`config.mk`:
```
export PLATFORM = ihp-sg13g2
export DESIGN_NAME = if_fetch_unit
export DESIGN_NICKNAME = d
export VERILOG_FILES = /design/src/rtl/if_fetch_unit.sv
export SDC_FILE = /design/constraint.sdc
export NUM_CORES = 1
export LEC_CHECK = 0
export ABC_AREA = 1
export BUFFER_PORTS_ARGS = -buffer_cell sg13g2_buf_2
export CAP_MARGIN = 10
export CORE_MARGIN = 25
export CORE_UTILIZATION = 51
export DETAILED_ROUTE_END_ITERATION = 10
export PLACE_DENSITY = 0.78
export SLEW_MARGIN = 20
export SYNTH_ARGS = -nofsm -noshare
export SYNTH_HDL_FRONTEND = slang
export SYNTH_SLANG_ARGS = --single-unit
```
`constraint.sdc`:
```
create_clock -name i_clk -period 3.1 [get_ports i_clk]
set_input_delay 0.93 -clock i_clk [delete_from_list [all_inputs] [get_ports i_clk]]
set_output_delay 0.93 -clock i_clk [all_outputs]
set_load 0.01 [all_outputs]
```
`src/rtl/if_fetch_unit.sv`:
```
// ---------------------------------------------------------------------------
// cla_12bit
//   12-bit carry-lookahead adder built from three 4-bit lookahead groups.
//   Ports: a, b (operands), c_in (carry in), sum (a+b+c_in mod 2^12),
//          c_out (carry out of bit 11).
// ---------------------------------------------------------------------------
module cla_12bit (
    input  logic [11:0] a,
    input  logic [11:0] b,
    input  logic        c_in,
    output logic [11:0] sum,
    output logic        c_out
);

    localparam int unsigned W      = 12;
    localparam int unsigned GRP_W  = 4;
    localparam int unsigned N_GRP  = 3;

    logic [W-1:0]       g;
    logic [W-1:0]       p;
    logic [W-1:0]       c;
    logic [N_GRP-1:0]   grp_g;
    logic [N_GRP-1:0]   grp_p;
    logic [N_GRP-1:0]   grp_c;

    // Carries inside one 4-bit group, fully expanded from the group carry-in.
    function automatic logic [3:0] grp_carry(input logic [3:0] gg,
                                             input logic [3:0] pp,
                                             input logic       ci);
        logic [3:0] cc;
        cc[0] = ci;
        cc[1] = gg[0] | (pp[0] & ci);
        cc[2] = gg[1] | (pp[1] & gg[0]) | (pp[1] & pp[0] & ci);
        cc[3] = gg[2] | (pp[2] & gg[1]) | (pp[2] & pp[1] & gg[0])
              | (pp[2] & pp[1] & pp[0] & ci);
        return cc;
    endfunction

    // Group generate/propagate and second-level lookahead across groups.
    always_comb begin
        g = a & b;
        p = a ^ b;
        for (int k = 0; k < int'(N_GRP); k++) begin
            grp_g[k] = g[k*GRP_W+3]
                     | (p[k*GRP_W+3] & g[k*GRP_W+2])
                     | (p[k*GRP_W+3] & p[k*GRP_W+2] & g[k*GRP_W+1])
                     | (p[k*GRP_W+3] & p[k*GRP_W+2] & p[k*GRP_W+1] & g[k*GRP_W]);
            grp_p[k] = &p[k*GRP_W +: GRP_W];
        end
        grp_c[0] = c_in;
        grp_c[1] = grp_g[0] | (grp_p[0] & c_in);
        grp_c[2] = grp_g[1] | (grp_p[1] & grp_g[0]) | (grp_p[1] & grp_p[0] & c_in);
        c_out    = grp_g[2] | (grp_p[2] & grp_g[1]) | (grp_p[2] & grp_p[1] & grp_g[0])
                 | (grp_p[2] & grp_p[1] & grp_p[0] & c_in);
        for (int k = 0; k < int'(N_GRP); k++) begin
            c[k*GRP_W +: GRP_W] = grp_carry(g[k*GRP_W +: GRP_W], p[k*GRP_W +: GRP_W], grp_c[k]);
        end
        sum = p ^ c;
    end

endmodule

// ---------------------------------------------------------------------------
// if_fetch_unit
//   IF-stage fetch front end: owns the PC, issues one outstanding request at
//   a time on a req/ack instruction-memory handshake, buffers returned words
//   in a one-entry skid plus the IF/ID output register, honours decode stalls
//   and EX redirects.
//   Ports:
//     i_clk, i_reset          clock, async active-high reset
//     o_imem_req/o_imem_addr  request valid / word-aligned byte address
//     i_imem_ack/i_imem_rdata response valid / instruction word
//     i_stall                 decode cannot accept o_if_*
//     i_redirect_valid/_pc    one-cycle redirect from EX and its target
//     o_if_valid/_pc/_instr   IF/ID register contents (NOP when not valid)
//     o_pc_wrap               pulse when the PC increments from FFC to 000
// ---------------------------------------------------------------------------
module if_fetch_unit #(
    parameter logic [11:0] RESET_PC  = 12'h000,
    parameter logic [31:0] NOP_INSTR = 32'h0000_0013
) (
    input  logic        i_clk,
    input  logic        i_reset,
    output logic        o_imem_req,
    output logic [11:0] o_imem_addr,
    input  logic        i_imem_ack,
    input  logic [31:0] i_imem_rdata,
    input  logic        i_stall,
    input  logic        i_redirect_valid,
    input  logic [11:0] i_redirect_pc,
    output logic        o_if_valid,
    output logic [11:0] o_if_pc,
    output logic [31:0] o_if_instr,
    output logic        o_pc_wrap
);

    localparam int unsigned PC_W    = 12;
    localparam int unsigned INSTR_W = 32;

    typedef enum logic [1:0] {
        ST_BOOT  = 2'd0,
        ST_FETCH = 2'd1,
        ST_DRAIN = 2'd2
    } state_t;

    state_t             state_q, state_n;
    logic [PC_W-1:0]    pc_q, pc_n;
    logic               req_q, req_n;
    logic [PC_W-1:0]    req_addr_q, req_addr_n;
    logic               out_valid_q, out_valid_n;
    logic [PC_W-1:0]    out_pc_q, out_pc_n;
    logic [INSTR_W-1:0] out_instr_q, out_instr_n;
    logic               skid_valid_q, skid_valid_n;
    logic [PC_W-1:0]    skid_pc_q, skid_pc_n;
    logic [INSTR_W-1:0] skid_instr_q, skid_instr_n;
    logic               pc_wrap_q, pc_wrap_n;

    logic [PC_W-1:0]    redir_pc;
    logic [PC_W-1:0]    pc_inc;
    logic               pc_inc_co;
    logic [PC_W-1:0]    redir_inc;
    logic               redir_inc_co;
    logic               ack_fire;
    logic               out_free;

    // Redirect targets are always word aligned.
    assign redir_pc = i_redirect_pc & ~PC_W'(3);

    cla_12bit u_pc_inc (
        .a     (pc_q),
        .b     (PC_W'(4)),
        .c_in  (1'b0),
        .sum   (pc_inc),
        .c_out (pc_inc_co)
    );

    cla_12bit u_redir_inc (
        .a     (redir_pc),
        .b     (PC_W'(4)),
        .c_in  (1'b0),
        .sum   (redir_inc),
        .c_out (redir_inc_co)
    );

    // State and datapath registers.
    always_ff @(posedge i_clk or posedge i_reset) begin
        if (i_reset) begin
            state_q      <= ST_BOOT;
            pc_q         <= RESET_PC;
            req_q        <= 1'b0;
            req_addr_q   <= '0;
            out_valid_q  <= 1'b0;
            out_pc_q     <= '0;
            out_instr_q  <= NOP_INSTR;
            skid_valid_q <= 1'b0;
            skid_pc_q    <= '0;
            skid_instr_q <= NOP_INSTR;
            pc_wrap_q    <= 1'b0;
        end else begin
            state_q      <= state_n;
            pc_q         <= pc_n;
            req_q        <= req_n;
            req_addr_q   <= req_addr_n;
            out_valid_q  <= out_valid_n;
            out_pc_q     <= out_pc_n;
            out_instr_q  <= out_instr_n;
            skid_valid_q <= skid_valid_n;
            skid_pc_q    <= skid_pc_n;
            skid_instr_q <= skid_instr_n;
            pc_wrap_q    <= pc_wrap_n;
        end
    end

    // Next-state, buffering and request-issue logic.
    always_comb begin
        state_n      = state_q;
        pc_n         = pc_q;
        req_n        = req_q;
        req_addr_n   = req_addr_q;
        out_valid_n  = out_valid_q;
        out_pc_n     = out_pc_q;
        out_instr_n  = out_instr_q;
        skid_valid_n = skid_valid_q;
        skid_pc_n    = skid_pc_q;
        skid_instr_n = skid_instr_q;
        pc_wrap_n    = 1'b0;
        ack_fire     = req_q && i_imem_ack;
        out_free     = 1'b0;

        case (state_q)
            ST_BOOT: begin
                state_n    = ST_FETCH;
                req_n      = 1'b1;
                req_addr_n = pc_q;
                pc_n       = pc_inc;
                pc_wrap_n  = pc_inc_co;
            end

            ST_FETCH: begin
                if (i_redirect_valid) begin
                    // Squash everything younger than the redirecting branch.
                    out_valid_n  = 1'b0;
                    out_instr_n  = NOP_INSTR;
                    skid_valid_n = 1'b0;
                    if (req_q && !i_imem_ack) begin
                        // Keep the stale request up until memory answers it.
                        state_n = ST_DRAIN;
                        pc_n    = redir_pc;
                    end else begin
                        req_n      = 1'b1;
                        req_addr_n = redir_pc;
                        pc_n       = redir_inc;
                        pc_wrap_n  = redir_inc_co;
                    end
                end else begin
                    out_free = !out_valid_q || !i_stall;

                    // Older skid word has priority for the freed output slot.
                    if (out_free) begin
                        out_valid_n = 1'b0;
                        out_instr_n = NOP_INSTR;
                        if (skid_valid_q) begin
                            out_valid_n  = 1'b1;
                            out_pc_n     = skid_pc_q;
                            out_instr_n  = skid_instr_q;
                            skid_valid_n = 1'b0;
                        end
                    end

                    if (ack_fire) begin
                        if (out_free && !skid_valid_q) begin
                            out_valid_n = 1'b1;
                            out_pc_n    = req_addr_q;
                            out_instr_n = i_imem_rdata;
                        end else begin
                            skid_valid_n = 1'b1;
                            skid_pc_n    = req_addr_q;
                            skid_instr_n = i_imem_rdata;
                        end
                    end

                    // Only fetch ahead when there is guaranteed room to land it.
                    if ((ack_fire || !req_q) && !skid_valid_n) begin
                        req_n      = 1'b1;
                        req_addr_n = pc_q;
                        pc_n       = pc_inc;
                        pc_wrap_n  = pc_inc_co;
                    end else if (ack_fire) begin
                        req_n = 1'b0;
                    end
                end
            end

            ST_DRAIN: begin
                if (i_redirect_valid) begin
                    pc_n = redir_pc;
                end
                // Stale response is dropped; restart at the current target.
                if (ack_fire) begin
                    state_n = ST_FETCH;
                    req_n   = 1'b1;
                    if (i_redirect_valid) begin
                        req_addr_n = redir_pc;
                        pc_n       = redir_inc;
                        pc_wrap_n  = redir_inc_co;
                    end else begin
                        req_addr_n = pc_q;
                        pc_n       = pc_inc;
                        pc_wrap_n  = pc_inc_co;
                    end
                end
            end

            default: begin
                state_n = ST_BOOT;
            end
        endcase
    end

    assign o_imem_req  = req_q;
    assign o_imem_addr = req_addr_q;
    assign o_if_valid  = out_valid_q;
    assign o_if_pc     = out_pc_q;
    assign o_if_instr  = out_instr_q;
    assign o_pc_wrap   = pc_wrap_q;

endmodule

```
`ihp-sg13g2_excerpts/config.mk`:
```
# Some lines of ihp-sg13g2/config.mk
# A value set with ?= is a default, which the design's own settings replace.
export DONT_USE_CELLS += \
sg13g2_lgcp_1 \
sg13g2_sighold \
sg13g2_slgcp_1 \
sg13g2_dfrbp_2
export IO_PLACER_V ?= Metal2
export IO_PLACER_H ?= Metal3
export MIN_ROUTING_LAYER    ?= Metal2
export MAX_ROUTING_LAYER    ?= Metal5
```
`ihp-sg13g2_excerpts/tech.lef`:
```
# Some lines of ihp-sg13g2/lef/sg13g2_tech.lef
LAYER Metal2
  TYPE ROUTING ;
  DIRECTION VERTICAL ;
  PITCH 0.48 ;
  WIDTH 0.20 ;
END Metal2
LAYER Metal3
  TYPE ROUTING ;
  DIRECTION HORIZONTAL ;
  PITCH 0.42 ;
  WIDTH 0.20 ;
END Metal3
LAYER Metal4
  TYPE ROUTING ;
  DIRECTION VERTICAL ;
  PITCH 0.48 ;
  WIDTH 0.20 ;
END Metal4
LAYER Metal5
  TYPE ROUTING ;
  DIRECTION HORIZONTAL ;
  PITCH 0.42 ;
  WIDTH 0.20 ;
END Metal5
# Some lines of ihp-sg13g2/lef/sg13g2_stdcell.lef
SITE CoreSite
  CLASS CORE ;
  SIZE 0.48 BY 3.78 ;
END CoreSite
```
`ihp-sg13g2_excerpts/setRC.tcl`:
```
# Some lines of ihp-sg13g2/setRC.tcl
# Resistance in kohm and capacitance in pF, per um of wire. Final timing uses extracted values instead.
set_layer_rc -layer Metal2 -resistance 2.53519E-03 -capacitance 1.69121E-04
set_layer_rc -layer Metal3 -resistance 1.54329E-03 -capacitance 1.82832E-04
set_layer_rc -layer Metal4 -resistance 6.31424E-04 -capacitance 1.66454E-04
set_layer_rc -layer Metal5 -resistance 6.84051E-04 -capacitance 8.57431E-05
set_wire_rc -signal -resistance 2.07259E-03 -capacitance 1.73072E-04
set_wire_rc -clock -resistance 2.48603E-03 -capacitance 1.44812E-04
```
`ihp-sg13g2_excerpts/cells.lib`:
```
/* Excerpt of the cell library that the flow read, with its values unchanged. Cells: for some kinds
   of gate, the type with the most total area after synthesis of run 1. Some cells of the worst
   setup path after synthesis of run 1 are included. Delay tables are given for some arcs of that
   path. The other tables are samples, cut to their first index points. Other cells, attributes and
   tables are omitted. */
/* ihp-sg13g2/lib/sg13g2_stdcell_typ_1p20V_25C.lib */
library (sg13g2_stdcell_typ_1p20V_25C) {
  delay_model : table_lookup;
  capacitive_load_unit (1,pf);
  leakage_power_unit : "1pW";
  time_unit : "1ns";
  voltage_unit : "1V";
  nom_temperature : 25;
  nom_voltage : 1.2;
  operating_conditions (sg13g2_stdcell_typ_1p20V_25C) {
    process : 1;
    temperature : 25;
    voltage : 1.2;
  }
  power_lut_template (POWER_7x7ds1) {
    variable_1 : input_transition_time;
    variable_2 : total_output_net_capacitance;
  }
  lu_table_template (TIMING_DELAY_7x7ds1) {
    variable_1 : input_net_transition;
    variable_2 : total_output_net_capacitance;
  }
  power_lut_template (passive_POWER_7x1ds1) {
    variable_1 : input_transition_time;
  }
  cell (sg13g2_buf_4) {
    area : 14.5152;
    pin (X) {
      direction : "output";
      function : "A";
      timing () {
        related_pin : "A";
        timing_sense : positive_unate;
        timing_type : combinational;
        cell_fall (TIMING_DELAY_7x7ds1) {
          index_1 ("0.0186, 0.0966, 0.174, 0.3294, 0.6408, 1.263, 2.5074");
          index_2 ("0.001, 0.0936, 0.156, 0.2592, 0.432, 0.72, 1.2");
          values ( \
            "0.0624446, 0.126646, 0.162059, 0.219971, 0.3164, 0.47678, 0.744084", \
            "0.0998451, 0.165055, 0.200625, 0.258456, 0.354944, 0.515315, 0.782426", \
            "0.124525, 0.191821, 0.227359, 0.285247, 0.381483, 0.541902, 0.809068", \
            "0.159644, 0.231784, 0.267445, 0.325087, 0.421314, 0.581694, 0.848629", \
            "0.206049, 0.287523, 0.324136, 0.381138, 0.476863, 0.636349, 0.903047", \
            "0.260422, 0.356317, 0.393672, 0.451581, 0.546171, 0.704788, 0.970741", \
            "0.316414, 0.433542, 0.476436, 0.536923, 0.632485, 0.792146, 1.05667" \
          );
        }
      }
    }
    pin (A) {
      direction : "input";
      capacitance : 0.00370215;
    }
  }
  cell (sg13g2_dfrbpq_1) {
    area : 48.9888;
    cell_leakage_power : 510.516;
    pin (Q) {
      direction : "output";
      function : "IQ";
    }
    pin (CLK) {
      direction : "input";
      capacitance : 0.00276968;
      internal_power () {
        rise_power (passive_POWER_7x1ds1) {
          index_1 ("0.0186, 0.0966, 0.174");
          values ( \
            "0.0110468, 0.0106605, 0.0106869" \
          );
        }
      }
    }
    pin (D) {
      direction : "input";
      capacitance : 0.00141962;
    }
    pin (RESET_B) {
      direction : "input";
      capacitance : 0.00508666;
    }
    ff (IQ,IQN) {
      clear : "RESET_B'";
      clocked_on : "CLK";
      next_state : "D";
    }
  }
  cell (sg13g2_nand2_1) {
    area : 7.2576;
    cell_leakage_power : 81.2456;
    pin (Y) {
      direction : "output";
      function : "!(A*B)";
    }
    pin (A) {
      direction : "input";
      capacitance : 0.00288593;
    }
    pin (B) {
      direction : "input";
      capacitance : 0.00297812;
    }
  }
  cell (sg13g2_o21ai_1) {
    area : 9.072;
    cell_leakage_power : 126.64;
    pin (Y) {
      direction : "output";
      function : "!((A1+A2)*B1)";
      timing () {
        related_pin : "A2";
        timing_sense : negative_unate;
        timing_type : combinational;
        cell_rise (TIMING_DELAY_7x7ds1) {
          index_1 ("0.0186, 0.0966, 0.174, 0.3294, 0.6408, 1.263, 2.5074");
          index_2 ("0.001, 0.0234, 0.039, 0.0648, 0.108, 0.18, 0.3");
          values ( \
            "0.0584838, 0.216364, 0.323736, 0.501108, 0.797254, 1.29094, 2.11355", \
            "0.0878974, 0.251992, 0.359716, 0.537206, 0.834034, 1.32767, 2.1505", \
            "0.108542, 0.286795, 0.394957, 0.572486, 0.869307, 1.3633, 2.186", \
            "0.138326, 0.351492, 0.466028, 0.646014, 0.942668, 1.43697, 2.25916", \
            "0.182284, 0.454787, 0.590403, 0.787454, 1.09313, 1.58775, 2.4096", \
            "0.246029, 0.602823, 0.773941, 1.01491, 1.36082, 1.8818, 2.7062", \
            "0.341258, 0.812032, 1.03885, 1.34698, 1.78162, 2.39048, 3.28783" \
          );
        }
      }
      internal_power () {
        related_pin : "B1";
        rise_power (POWER_7x7ds1) {
          index_1 ("0.0186, 0.0966");
          index_2 ("0.001, 0.0234, 0.039");
          values ( \
            "0.00172614, 0.00224959, 0.00224182", \
            "0.00156982, 0.00200902, 0.00204874" \
          );
        }
      }
    }
    pin (A1) {
      direction : "input";
      capacitance : 0.00337155;
    }
    pin (A2) {
      direction : "input";
      capacitance : 0.0033406;
    }
    pin (B1) {
      direction : "input";
      capacitance : 0.00320963;
    }
  }
}
```
The excerpt's cells in the synthesized netlist of run 1.
Instances and area: dfrbpq_1 (number 118, area of all instances 5780.7 µm²); o21ai_1 (number 158, area of all instances 1433.4 µm²); nand2_1 (number 119, area of all instances 863.7 µm²); buf_4 (number 4, area of all instances 58.1 µm²); types not in the excerpt (26) (number 360, area of all instances 2996.7 µm²); total (number 759, area of all instances 11132.5 µm²).

Worst setup path after synthesis of run 1, arc by arc. OpenSTA, ideal clock, no wires.

Path kind: input -> register. Input arrival: 0.9300 ns.

Arcs: nand2_2 (pins B -> Y, edge in and out fall -> rise, slew at the input 0.0000 ns, fanout 1, load 0.0114 pF, arc delay 0.0328 ns, output arrival 0.9628 ns); inv_4 (pins A -> Y, edge in and out rise -> fall, slew at the input 0.0415 ns, fanout 7, load 0.0226 pF, arc delay 0.0360 ns, output arrival 0.9987 ns); nor2_2 (pins B -> Y, edge in and out fall -> rise, slew at the input 0.0271 ns, fanout 3, load 0.0089 pF, arc delay 0.0579 ns, output arrival 1.0566 ns); nor2_1 (pins B -> Y, edge in and out rise -> fall, slew at the input 0.0564 ns, fanout 3, load 0.0085 pF, arc delay 0.0535 ns, output arrival 1.1101 ns); a21o_1 (pins B1 -> X, edge in and out fall -> fall, slew at the input 0.0491 ns, fanout 3, load 0.0090 pF, arc delay 0.1260 ns, output arrival 1.2362 ns); o21ai_1 (pins A2 -> Y, edge in and out fall -> rise, slew at the input 0.0452 ns, fanout 1, load 0.0029 pF, arc delay 0.0823 ns, output arrival 1.3184 ns); nand2_1 (pins A -> Y, edge in and out rise -> fall, slew at the input 0.0696 ns, fanout 1, load 0.0036 pF, arc delay 0.0571 ns, output arrival 1.3755 ns); buf_4 (pins A -> X, edge in and out fall -> fall, slew at the input 0.0421 ns, fanout 9, load 0.0288 pF, arc delay 0.0931 ns, output arrival 1.4686 ns); nor2_2 (pins B -> Y, edge in and out fall -> rise, slew at the input 0.0372 ns, fanout 7, load 0.0285 pF, arc delay 0.1224 ns, output arrival 1.5910 ns); buf_8 (pins A -> X, edge in and out rise -> rise, slew at the input 0.1349 ns, fanout 10, load 0.0374 pF, arc delay 0.1205 ns, output arrival 1.7115 ns); o21ai_1 (pins B1 -> Y, edge in and out rise -> fall, slew at the input 0.0370 ns, fanout 1, load 0.0026 pF, arc delay 0.0424 ns, output arrival 1.7539 ns); a21o_1 (pins B1 -> X, edge in and out fall -> fall, slew at the input 0.0499 ns, fanout 1, load 0.0031 pF, arc delay 0.1093 ns, output arrival 1.8632 ns); o21ai_1 (pins B1 -> Y, edge in and out fall -> rise, slew at the input 0.0285 ns, fanout 1, load 0.0014 pF, arc delay 0.0307 ns, output arrival 1.8939 ns).

Arrival: 1.8939 ns. Data required time: 2.9737 ns. Setup slack: 1.0798 ns.

==> metrics.cfg, run 1 <==
[grt]
grt_max_degree=17
antenna_found_initial=0
grtUsageTotal_pct=7.597
first_global_vias=5379
grt_pass1_wl_um=34600
grt_overflow=0

[timing]
rsz0062_at_grt=false
final.setup.worst_slack_ns=0.9664
slew_violations=0
fin_crit_ns=2.134
worstMarginPinSlew_ns=0.4074
fin_worst_skew_ns=0.005104
drv_fanout=1
min_period_over_period_pct=68.83
finalSetupViolCount=0
timing.fmax_ghz=0.4687
hold_viol_final=0
max_slew_margin_pct=83.75
fin_tns_setup_ns=0

[drt]
drt_pass1_iterations=4
drtIter0Drc=279
drc_errors=0
routed_wl_um=22200
wl_per_cell_um=23.29
vias=5415
drt-vias-per-instance=5.682
drtAntennaViolNets=0

[logic_synthesis]
syn_avg_cell_area_um2=14.67
synth-main-ff-cell=dfrbpq_1
yosys-top-cells-count=o21ai_1, nand2_1, dfrbpq_1
syn-cell-area_mm2=0.01113
synth-seq-cells=118
synth-seq-area-share_pct=51.93
syn-num-nets=808
synthTopCellsByArea=dfrbpq_1, o21ai_1, nand2_1
yosys.area.top_type=dfrbpq_1
ys_types=30
ys_warn_count=1
synth_top_area_share_pct=51.93
post-synth-top-count-cell=o21ai_1
syn_inst=759

[setup_path]
reg2reg_from=o_if_valid$_DFFE_PP0P_
worstPathArrival_ns=2.37
cp-end-kind=flop
worstSetupPathType=in2reg
slowest_delay_ns=0.18
cp_top_family=buffers and inverters
cp.buffers_inverters=5
cp_max_fo=8
path_cells=buf_2 > nand2_2 > inv_4 > nor2_2 > nor2_1 > a21o_1 > o21ai_1 > nand2_1 > buf_1 > inv_1 > buf_1 > nand3_1 > nor3_1 > a21oi_1
crit_required_ns=3.34
reg2reg_to=pc_q[7]$_DFFE_PP0P_
critical-path-slowest-cell=buf_1
start_kind=primary input
worstSetupStartpoint=i_stall
r2r_cells=13
cpMostUsedCell=buf_1
ff2ff_setup_slack_ns=1.40

[pwr]
leakage_uw=0.5576
peakVddDrop_uv=5055
p_per_area_mw_per_mm2=451.1

[worst_hold_path]
min_to=pc_q[1]$_DFFE_PP0P_
holdPathStages=2
hold_start=pc_q[1]$_DFFE_PP0P_
hold_class=reg2reg

[run_status]
status=complete, but fails checks
violations=max-fanout violations

[place]
gp_congestion=0.5340
hpwl_um=17140
io_buffer_count=105
pre_cts_slack_ns=0.6328

[clock_tree]
clk_pin_slew_worst_paths_ns=0.02
cts_sinks=118
cts_tree=done
cts_htree_levels=5
cts_buffers=49
root_buffer=buf_8
post-cts-setup-buffer-count=0
cts-resized-gates=0
clk_path_buf_depth=3
insertion_delay_ns=0.36
hold_buffers=0

[cells_and_area]
area.growth.synth_to_final_pct=23.84
multiInputGateArea_mm2=0.004356
antenna_cells=0
drive_above_1_share_pct=18.89
layout.nets=994
register_area_mm2=0.005781
n_fill_cell=1034

[die]
num_rows=38
pin_count=108
core-area_mm2=0.02110
die_w_um=197.8
die_height_um=197.8
start_util_pct=52.77
die_area_mm2=0.03911
num_tap_cells=0

[run]
max_cap_viol_count=0

worst register-to-register path: cells and delay by family (launching register included):
kind	cells	stage delay [ns]
AO/OA/AOI/OAI	3	0.29
buffers and inverters	4	0.54
flip-flops	1	0.19
AND/OR/NAND/NOR	6	0.56
registers in the layout (all words and copies together) (netlist names):
register / flops
skid_instr_q: 32
o_if_valid: 1
o_imem_req: 1
state_q: 2
pc_q: 12
o_imem_addr: 12
skid_pc_q: 12
skid_valid_q: 1
o_if_instr: 32
o_if_pc: 12
o_pc_wrap: 1
per-layer routing:
metal   vias to the layer above  global-route usage (%)  wire [um]
Metal1                     2943                       -          -
Metal2                     2382                   18.85      12090
Metal3                       90                   12.18       9705
Metal4                        0                 0.07931        397
Metal5                        -                       0          0
where the power goes:
group | switching, uW | internal (uW)
logic | 678 | 478
registers | 182 | 2760
clock network | 586 | 1530
total | 1450 | 4770
worst max path at each step:
stage                                 to  cells past startpoint
4_1_cts              pc_q[7]$_DFFE_PP0P_                     14
6_report             pc_q[7]$_DFFE_PP0P_                     14
3_5_place_dp         pc_q[7]$_DFFE_PP0P_                     14
3_3_place_gp         pc_q[7]$_DFFE_PP0P_                     14
5_1_grt              pc_q[7]$_DFFE_PP0P_                     14
2_1_floorplan  o_if_instr[0]$_DFFE_PP1P_                      1
cells in the final DEF, fill, tap and decap left out, types with 2 or more instances in the layout:
cell type | netlist | layout
nand2b_1 | 3 | 3
dfrbpq_1 | 118 | 118
buf_8 | 2 | 33
nor3_2 | 3 | 3
a21oi_2 | 2 | 2
xnor2_1 | 5 | 5
nand2_1 | 119 | 119
nand3_1 | 22 | 22
buf_16 | 0 | 16
nand2_2 | 8 | 8
inv_2 | 1 | 2
a21o_1 | 13 | 13
nor2_1 | 52 | 52
a221oi_1 | 4 | 4
nand3b_1 | 2 | 2
a21oi_1 | 29 | 29
nor3_1 | 2 | 2
buf_2 | 9 | 106
mux2_1 | 2 | 2
o21ai_1 | 158 | 158
a22oi_1 | 18 | 18
nor2b_1 | 29 | 29
buf_1 | 28 | 72
nand4_1 | 4 | 4
inv_1 | 108 | 117
xor2_1 | 2 | 2
nor2_2 | 9 | 9
final cells by class:
| type | instances | area share [%] |
|---|---|---|
| clock buffer | 49 | 10.91 |
| clock inverter | 10 | 0.3948 |
| inverter | 110 | 4.408 |
| multi-input combinational | 488 | 31.60 |
| sequential | 118 | 41.93 |
| timing repair buffer | 178 | 10.76 |
per-stage QoR:
step	total power, uW	instance area (um2)	utilization [%]	hold WS [ns]	std cells
6_report	6219	13790	65.35	0.2792	953
5_1_grt	6501	13790	65.35	0.2929	953
4_1_cts	6246	13790	65.35	0.2831	953
3_5_place_dp	4107	12230	57.96	0.2687	894
3_3_place_gp	4070	12230	57.96	0.2659	894
2_1_floorplan	3707	11140	-	0.2453	759
cell families after synthesis:
logic type | count (synthesis) | synth area share [%]
and+or+nand+nor | 255 | 18.63
AOI/OAI and AO/OA | 224 | 19.26
buffers and inverters | 153 | 8.948
DFF | 118 | 51.93
xor gates and xnor gates | 7 | 0.9127
muxes | 2 | 0.3260
Power figures use the tool's default switching activity.
==> run 2: changes to the inputs <==
--- a/config.mk
+++ b/config.mk
@@ -5,7 +5,7 @@
 export SDC_FILE = /design/constraint.sdc
 export NUM_CORES = 1
 export LEC_CHECK = 0
-export ABC_AREA = 1
+export ABC_AREA = 0
 export BUFFER_PORTS_ARGS = -buffer_cell sg13g2_buf_2
 export CAP_MARGIN = 10
 export CORE_MARGIN = 25
==> constraint.sdc (replaced) <==
create_clock -name i_clk -period 1.8 [get_ports i_clk]
set_input_delay 0.54 -clock i_clk [delete_from_list [all_inputs] [get_ports i_clk]]
set_output_delay 0.54 -clock i_clk [all_outputs]
set_load 0.01 [all_outputs]
==> run 2 against run 1 <==
  * The run still ends with max-fanout violations unresolved
  * Routed wire length increased by 10%
  * Global-route usage increased by 0.71 points
  * Largest power group unchanged
  * Via count decreased by 0.52%
  * Die area decreased by 0.67%
  * Clock power increased by 74%
  * Cell area decreased by 1.6%
  * Worst setup slack got worse by 0.63 ns
  * Sequential share of layout area increased by 0.70 points
  * Clock-buffer cell count unchanged
  * Worst hold slack got worse by 0.0087 ns
==> metrics.cfg, run 2 <==
[run_status]
status=complete, but fails checks
violations=max-fanout violations

[clock_tree]
cts_buffers=49  ; unchanged
cts_htree_levels=5  ; unchanged
hold_buffers=0  ; unchanged
post-cts-setup-buffer-count=0  ; unchanged
cts_sinks=118  ; unchanged
root_buffer=buf_8
insertion_delay_ns=0.37  ; about the same
cts_tree=done
clk_path_buf_depth=3  ; unchanged
cts-resized-gates=0  ; unchanged
clk_pin_slew_worst_paths_ns=0.02  ; about the same

[die]
pin_count=108  ; unchanged
num_tap_cells=0  ; unchanged
num_rows=38  ; unchanged
die_area_mm2=0.03884  ; -0.67%
start_util_pct=52.47  ; -0.30 points
core-area_mm2=0.02103  ; -0.33%
die_height_um=197.1  ; -0.34%
die_w_um=197.1  ; -0.34%

[setup_path]
cp_max_fo=7  ; -1
start_kind=flop
crit_required_ns=2.04  ; -1.30 ns
ff2ff_setup_slack_ns=0.33  ; -1.07 ns
slowest_delay_ns=0.29  ; +0.11 ns
worstPathArrival_ns=1.70  ; -0.67 ns
critical-path-slowest-cell=nor3_1
worstSetupPathType=reg2reg
cpMostUsedCell=buf_1
path_cells=buf_1 > buf_1 > nand2b_1 > nor3_1 > a221oi_1 > nor2b_1 > a22oi_1
cp-end-kind=flop

[drt]
drc_errors=0  ; unchanged
drtAntennaViolNets=0  ; unchanged
wl_per_cell_um=31.15  ; +34%
drtIter0Drc=469  ; +68%
drt-vias-per-instance=6.862  ; +21%
vias=5387  ; -0.52%
routed_wl_um=24450  ; +10%
drt_pass1_iterations=5  ; +1

[cells_and_area]
antenna_cells=0  ; unchanged
n_fill_cell=957  ; -7.4%
area.growth.synth_to_final_pct=22.91
layout.nets=826  ; -17%
drive_above_1_share_pct=23.57  ; +4.7 points
final_common_cell=dfrbpq_1
final_cell_mix=dfrbpq_1, buf_2, o21ai_1

[place]
hpwl_um=18270  ; +6.6%
gp_congestion=0.5651  ; +5.8%
io_buffer_count=105  ; unchanged
pre_cts_slack_ns=0.1417  ; -0.4912 ns

[logic_synthesis]
synth-main-ff-cell=dfrbpq_1
yosys-top-cells-count=dfrbpq_1, o21ai_1, mux2_1
synth-seq-area-share_pct=52.40  ; +0.48 points
synth-seq-cells=118  ; unchanged
synthTopCellsByArea=dfrbpq_1, mux2_1, o21ai_1
syn-cell-area_mm2=0.01103  ; -0.90%
yosys.area.top_type=dfrbpq_1
ys_types=35  ; +17%
syn_avg_cell_area_um2=18.57  ; +27%
ys_warn_count=1  ; unchanged
post-synth-top-count-cell=dfrbpq_1
syn-num-nets=643  ; -20%
synth_top_area_share_pct=52.40  ; +0.48 points
syn_inst=594  ; -22%

[worst_hold_path]
hold_class=reg2reg

[pwr]
p_per_area_mw_per_mm2=883.5  ; +96%
leakage_uw=0.5874  ; +5.3%
peakVddDrop_uv=11330  ; +120%

[timing]
fin_tns_setup_ns=0  ; unchanged
worstMarginPinSlew_ns=0.3316  ; -0.07583 ns
fin_crit_ns=1.468
fin_worst_skew_ns=0.01992  ; +0.01482 ns
rsz0062_at_grt=false
finalSetupViolCount=0  ; unchanged
hold_viol_final=0  ; unchanged
max_slew_margin_pct=86.78  ; +3.0 points
slew_violations=0  ; unchanged
min_period_over_period_pct=81.53
drv_fanout=1  ; unchanged
timing.fmax_ghz=0.6814
final.setup.worst_slack_ns=0.3324  ; -0.6340 ns

[grt]
grt_pass1_wl_um=37440  ; +8.2%
first_global_vias=5377  ; -0.037%
grtUsageTotal_pct=8.303  ; +0.71 points
antenna_found_initial=0  ; unchanged
grt_max_degree=17  ; unchanged
grt_overflow=0  ; unchanged

[run]
max_cap_viol_count=0  ; unchanged

-- run 2: final timing paths --
check                                            start                           end  cells after the start
worst max register to register  state_q[1]$_DFFE_PP0P_           pc_q[6]$_DFFE_PP0P_                      7
max in group asynchronous                      i_reset      skid_pc_q[5]$_DFFE_PP0P_                      4
min in group asynchronous                      i_reset  skid_instr_q[18]$_DFFE_PP0P_                      2
worst min register to register     pc_q[0]$_DFFE_PP0P_           pc_q[0]$_DFFE_PP0P_                      1
worst min-delay path               pc_q[0]$_DFFE_PP0P_           pc_q[0]$_DFFE_PP0P_                      1
worst max-delay path            state_q[1]$_DFFE_PP0P_           pc_q[6]$_DFFE_PP0P_                      7
-- run 2: critical path: cells and delay by family, from the launching register on --
family	cells	cell delay (ns)
AO/OA/AOI/OAI	2	0.25
buffers and inverters	2	0.31
flip-flops	1	0.20
AND/OR/NAND/NOR	3	0.56
-- run 2: logic make-up (layout without fill, tap and decap cells) --
family                 after synthesis  count (layout)  synth area share [%]
multiplexers                        66              66                 10.86
AO/OA/AOI/OAI                      176             176                 16.17
XOR/XNOR                             7               7                0.9211
flip-flops                         118             118                 52.40
buffers and inverters               76             267                 7.763
AND/OR/NAND/NOR                    151             151                 11.89
-- run 2: area by class of cell --
type | instances | area [um2] | area share [%]
sequential | 118 | 5781 | 42.63
multi-input combinational | 400 | 4396 | 32.42
timing repair buffer | 188 | 1711 | 12.62
clock buffer | 49 | 1504 | 11.09
inverter | 20 | 114.3 | 0.8429
clock inverter | 10 | 54.43 | 0.4014
-- run 2: power by group --
group	switching [uW]	internal, uW
Sequential	490	5000
Clock	1040	2650
Combinational	1490	1320
Total	3020	8960
-- run 2: metrics by stage --
step           std cells  hold WS (ns)  power, uW  util [%]  instance area, um2
2_1_floorplan        594        0.2533       7347         -               11040
3_3_place_gp         725        0.2624       8117     57.04               12000
3_5_place_dp         726        0.2632       8249     57.08               12000
4_1_cts              785        0.2709      11980     64.49               13560
5_1_grt              785        0.2770      12470     64.49               13560
6_report             785        0.2705      11980     64.49               13560
-- run 2: metal layers --
metal   global-route usage, %  wire, um
Metal3                  12.07     10220
Metal5                      0         0
Metal2                  21.84     12840
Metal4                 0.4432      1396
==> run 3: changes to the inputs <==
--- a/config.mk
+++ b/config.mk
@@ -9,9 +9,9 @@
 export BUFFER_PORTS_ARGS = -buffer_cell sg13g2_buf_2
 export CAP_MARGIN = 10
 export CORE_MARGIN = 25
-export CORE_UTILIZATION = 51
+export CORE_UTILIZATION = 55
 export DETAILED_ROUTE_END_ITERATION = 10
-export PLACE_DENSITY = 0.78
+export PLACE_DENSITY = 0.8
 export SLEW_MARGIN = 20
 export SYNTH_ARGS = -nofsm -noshare
 export SYNTH_HDL_FRONTEND = slang
==> constraint.sdc (replaced) <==
create_clock -name i_clk -period 1.5 [get_ports i_clk]
set_input_delay 0.45 -clock i_clk [delete_from_list [all_inputs] [get_ports i_clk]]
set_output_delay 0.45 -clock i_clk [all_outputs]
set_load 0.01 [all_outputs]
==> run 3 against run 2 <==
  * Clock-buffer cell count is the same
  * Clock skew decreased by 0.014 ns
  * Routed wire length increased by 1.9%
  * Clock power is 20% higher
  * Non-clock buffer count up 27
  * Critical path depth grew 1
  * Combinational power rose by 23%
  * Utilization rose by 5.6 points
  * Register-to-register slack got worse by 0.21 ns
  * Critical path type unchanged
  * Maximum frequency increased by 6.9%
  * The flow still finishes with violations (max-fanout violations)
  * Sequential cell count unchanged
  * Cell area increased by 2.0%
==> metrics.cfg, run 3 (same netlist as run 2, synthesis figures left out) <==
[pwr]
swShare_pct=25.23  ; +0.059 points
combPwrFrac_pct=23.8  ; +0.4 points
power_frac_clock_pct=30.5  ; -0.3 points
peakVddDrop_uv=18950  ; +67%
power_switching_uw=3654  ; +21%
intPower_uw=10830  ; +21%
pwr-share-seq_pct=45.6  ; -0.2 points
leakage_uw=0.5010  ; -15%
p_per_area_mw_per_mm2=1047  ; +19%

[setup_path]
start_kind=flop
r2r_cells=8  ; +1
worstPathArrival_ns=1.60  ; -0.10 ns
cp_top_family=buffers and inverters
slowest_delay_ns=0.23  ; -0.06 ns
reg2reg_from=state_q[1]$_DFFE_PP0P_
cp-end-kind=flop
worstSetupStartpoint=state_q[1]$_DFFE_PP0P_
crit_end=pc_q[2]$_DFFE_PP0P_
critical-path-slowest-cell=dfrbpq_1
ff2ff_setup_slack_ns=0.13  ; -0.21 ns
cpMostUsedCell=buf_1
worstSetupPathType=reg2reg
cp.depth=8  ; +1
crit_required_ns=1.73  ; -0.31 ns
cp_max_fo=7  ; unchanged
path_cells=buf_1 > inv_1 > nor2_1 > a21oi_2 > buf_1 > buf_1 > nand3_1 > nand3_1
cp.buffers_inverters=4  ; +2
reg2reg_to=pc_q[2]$_DFFE_PP0P_

[timing]
final.setup.worst_slack_ns=0.1273  ; -0.2051 ns
fin_worst_skew_ns=0.005940  ; -0.01398 ns
worstMarginPinSlew_ns=0.2477  ; -0.08392 ns
finalSetupViolCount=0  ; unchanged
drv_fanout=1  ; unchanged
timing.fmax_ghz=0.7285  ; +6.9%
rsz0062_at_grt=false
max_slew_margin_pct=90.12  ; +3.3 points
slew_violations=0  ; unchanged
fin_crit_ns=1.373  ; -0.09489 ns
hold_viol_final=0  ; unchanged
min_period_over_period_pct=91.51  ; +10 points

[grt]
first_global_vias=5407  ; +0.56%
grt_max_degree=17  ; unchanged
grtUsageTotal_pct=9.109  ; +0.81 points
grt_overflow=0  ; unchanged
antenna_found_initial=0  ; unchanged
grt_pass1_wl_um=38280  ; +2.2%

[drt]
drtAntennaViolNets=0  ; unchanged
drc_errors=0  ; unchanged
drt-metal2-wl_um=13220  ; +3.0%
wl_metal4_um=1283  ; -8.1%
routed_wl_um=24910  ; +1.9%
metal3_length_um=10370  ; +1.5%
drtIter0Drc=379  ; -19%
drt_pass1_iterations=4  ; -1
vias=5504  ; +2.2%
wl_per_cell_um=30.67  ; -1.5%
drt-vias-per-instance=6.778  ; -1.2%

[die]
core-area_mm2=0.01974  ; -6.1%
pin_count=108  ; unchanged
num_tap_cells=0  ; unchanged
die_area_mm2=0.03672  ; -5.5%
die_height_um=191.6  ; -2.8%
die_w_um=191.6  ; -2.8%
num_rows=37  ; -2.6%
start_util_pct=55.90  ; +3.4 points

[cells_and_area]
area.growth.synth_to_final_pct=25.36
final_cell_mix=buf_2, dfrbpq_1, o21ai_1
layout.nets=853  ; +3.3%
antenna_cells=0  ; unchanged
utilization_pct=70.08  ; +5.6 points
final_common_cell=buf_2
drive_above_1_share_pct=24.26  ; +0.69 points

[place]
hpwl_um=17970  ; -1.6%
io_buffer_count=105  ; unchanged
pre_cts_slack_ns=-0.03046  ; -0.1721 ns
gp_congestion=0.5576  ; -1.3%

[run]
max_cap_viol_count=0  ; unchanged

[clock_tree]
cts_htree_levels=5  ; unchanged
insertion_delay_ns=0.36  ; about the same
cts_buffers=49  ; unchanged
cts_sinks=118  ; unchanged
root_buffer=buf_8
clk_path_buf_depth=3  ; unchanged
clk_pin_slew_worst_paths_ns=0.02  ; about the same
post-cts-setup-buffer-count=0  ; unchanged
cts_tree=done

[run_status]
violations=max-fanout violations
status=complete, but fails checks

[worst_hold_path]
hold_class=reg2reg

run 3: worst min-delay path by stage:
stage,from,endpoint,slack [ns],depth (start not counted)
final,pc_q[1]$_DFFE_PP0P_,pc_q[1]$_DFFE_PP0P_,0.27,1
after global routing,i_imem_rdata[18],skid_instr_q[18]$_DFFE_PP0P_,0.26,2
after CTS,i_imem_rdata[28],skid_instr_q[28]$_DFFE_PP0P_,0.27,2
after detailed placement,pc_q[1]$_DFFE_PP0P_,pc_q[1]$_DFFE_PP0P_,0.27,1
after global placement,pc_q[1]$_DFFE_PP0P_,pc_q[1]$_DFFE_PP0P_,0.26,1
after floorplan,pc_q[0]$_DFFE_PP0P_,pc_q[0]$_DFFE_PP0P_,0.25,1
run 3: per-layer routing:
metal   vias to the layer above  share of wire [%]  track usage [%]
Metal3                      241                 42            13.22
Metal2                     2587                 53            24.10
Metal4                        8                5.2           0.3903
Metal1                     2668                  -                -
Metal5                        -               0.14                0
run 3: power by group through the flow:
stage / Combinational [uW] / Sequential, uW / Clock, uW
after floorplan: 2320 / 6490 / 0
after global placement: 3280 / 6540 / 0
after detailed placement: 3360 / 6600 / 0
after CTS: 3440 / 6610 / 4430
after global routing: 3770 / 6720 / 4600
final: 3450 / 6600 / 4420
run 3: area by class of cell:
type / count / area [um2]
clock buffers: 49 / 1504
repair buffers: 215 / 1974
inverters: 20 / 117.9
fillers: 804 / 5906
clock inverters: 10 / 54.43
flip-flops and latches: 118 / 5781
multi-input cells: 400 / 4400
run 3: timing repair:
action / 4_1_cts / 5_1_grt
gates resized for setup: 0 / 1
hold buffers: 0 / 0
endpoints found under the setup margin: 0 / 1
run 3: metrics by stage:
| step | instance area (um2) | std cells | setup TNS [ns] | hold WS [ns] | total power (uW) |
|---|---|---|---|---|---|
| after floorplan | 11040 | 594 | 0 | 0.2533 | 8809 |
| after global placement | 12270 | 753 | 0 | 0.2624 | 9820 |
| after detailed placement | 12270 | 753 | -0.06488 | 0.2657 | 9966 |
| after CTS | 13830 | 812 | 0 | 0.2697 | 14480 |
| after global routing | 13830 | 812 | 0 | 0.2643 | 15080 |
| final | 13830 | 812 | 0 | 0.2682 | 14480 |
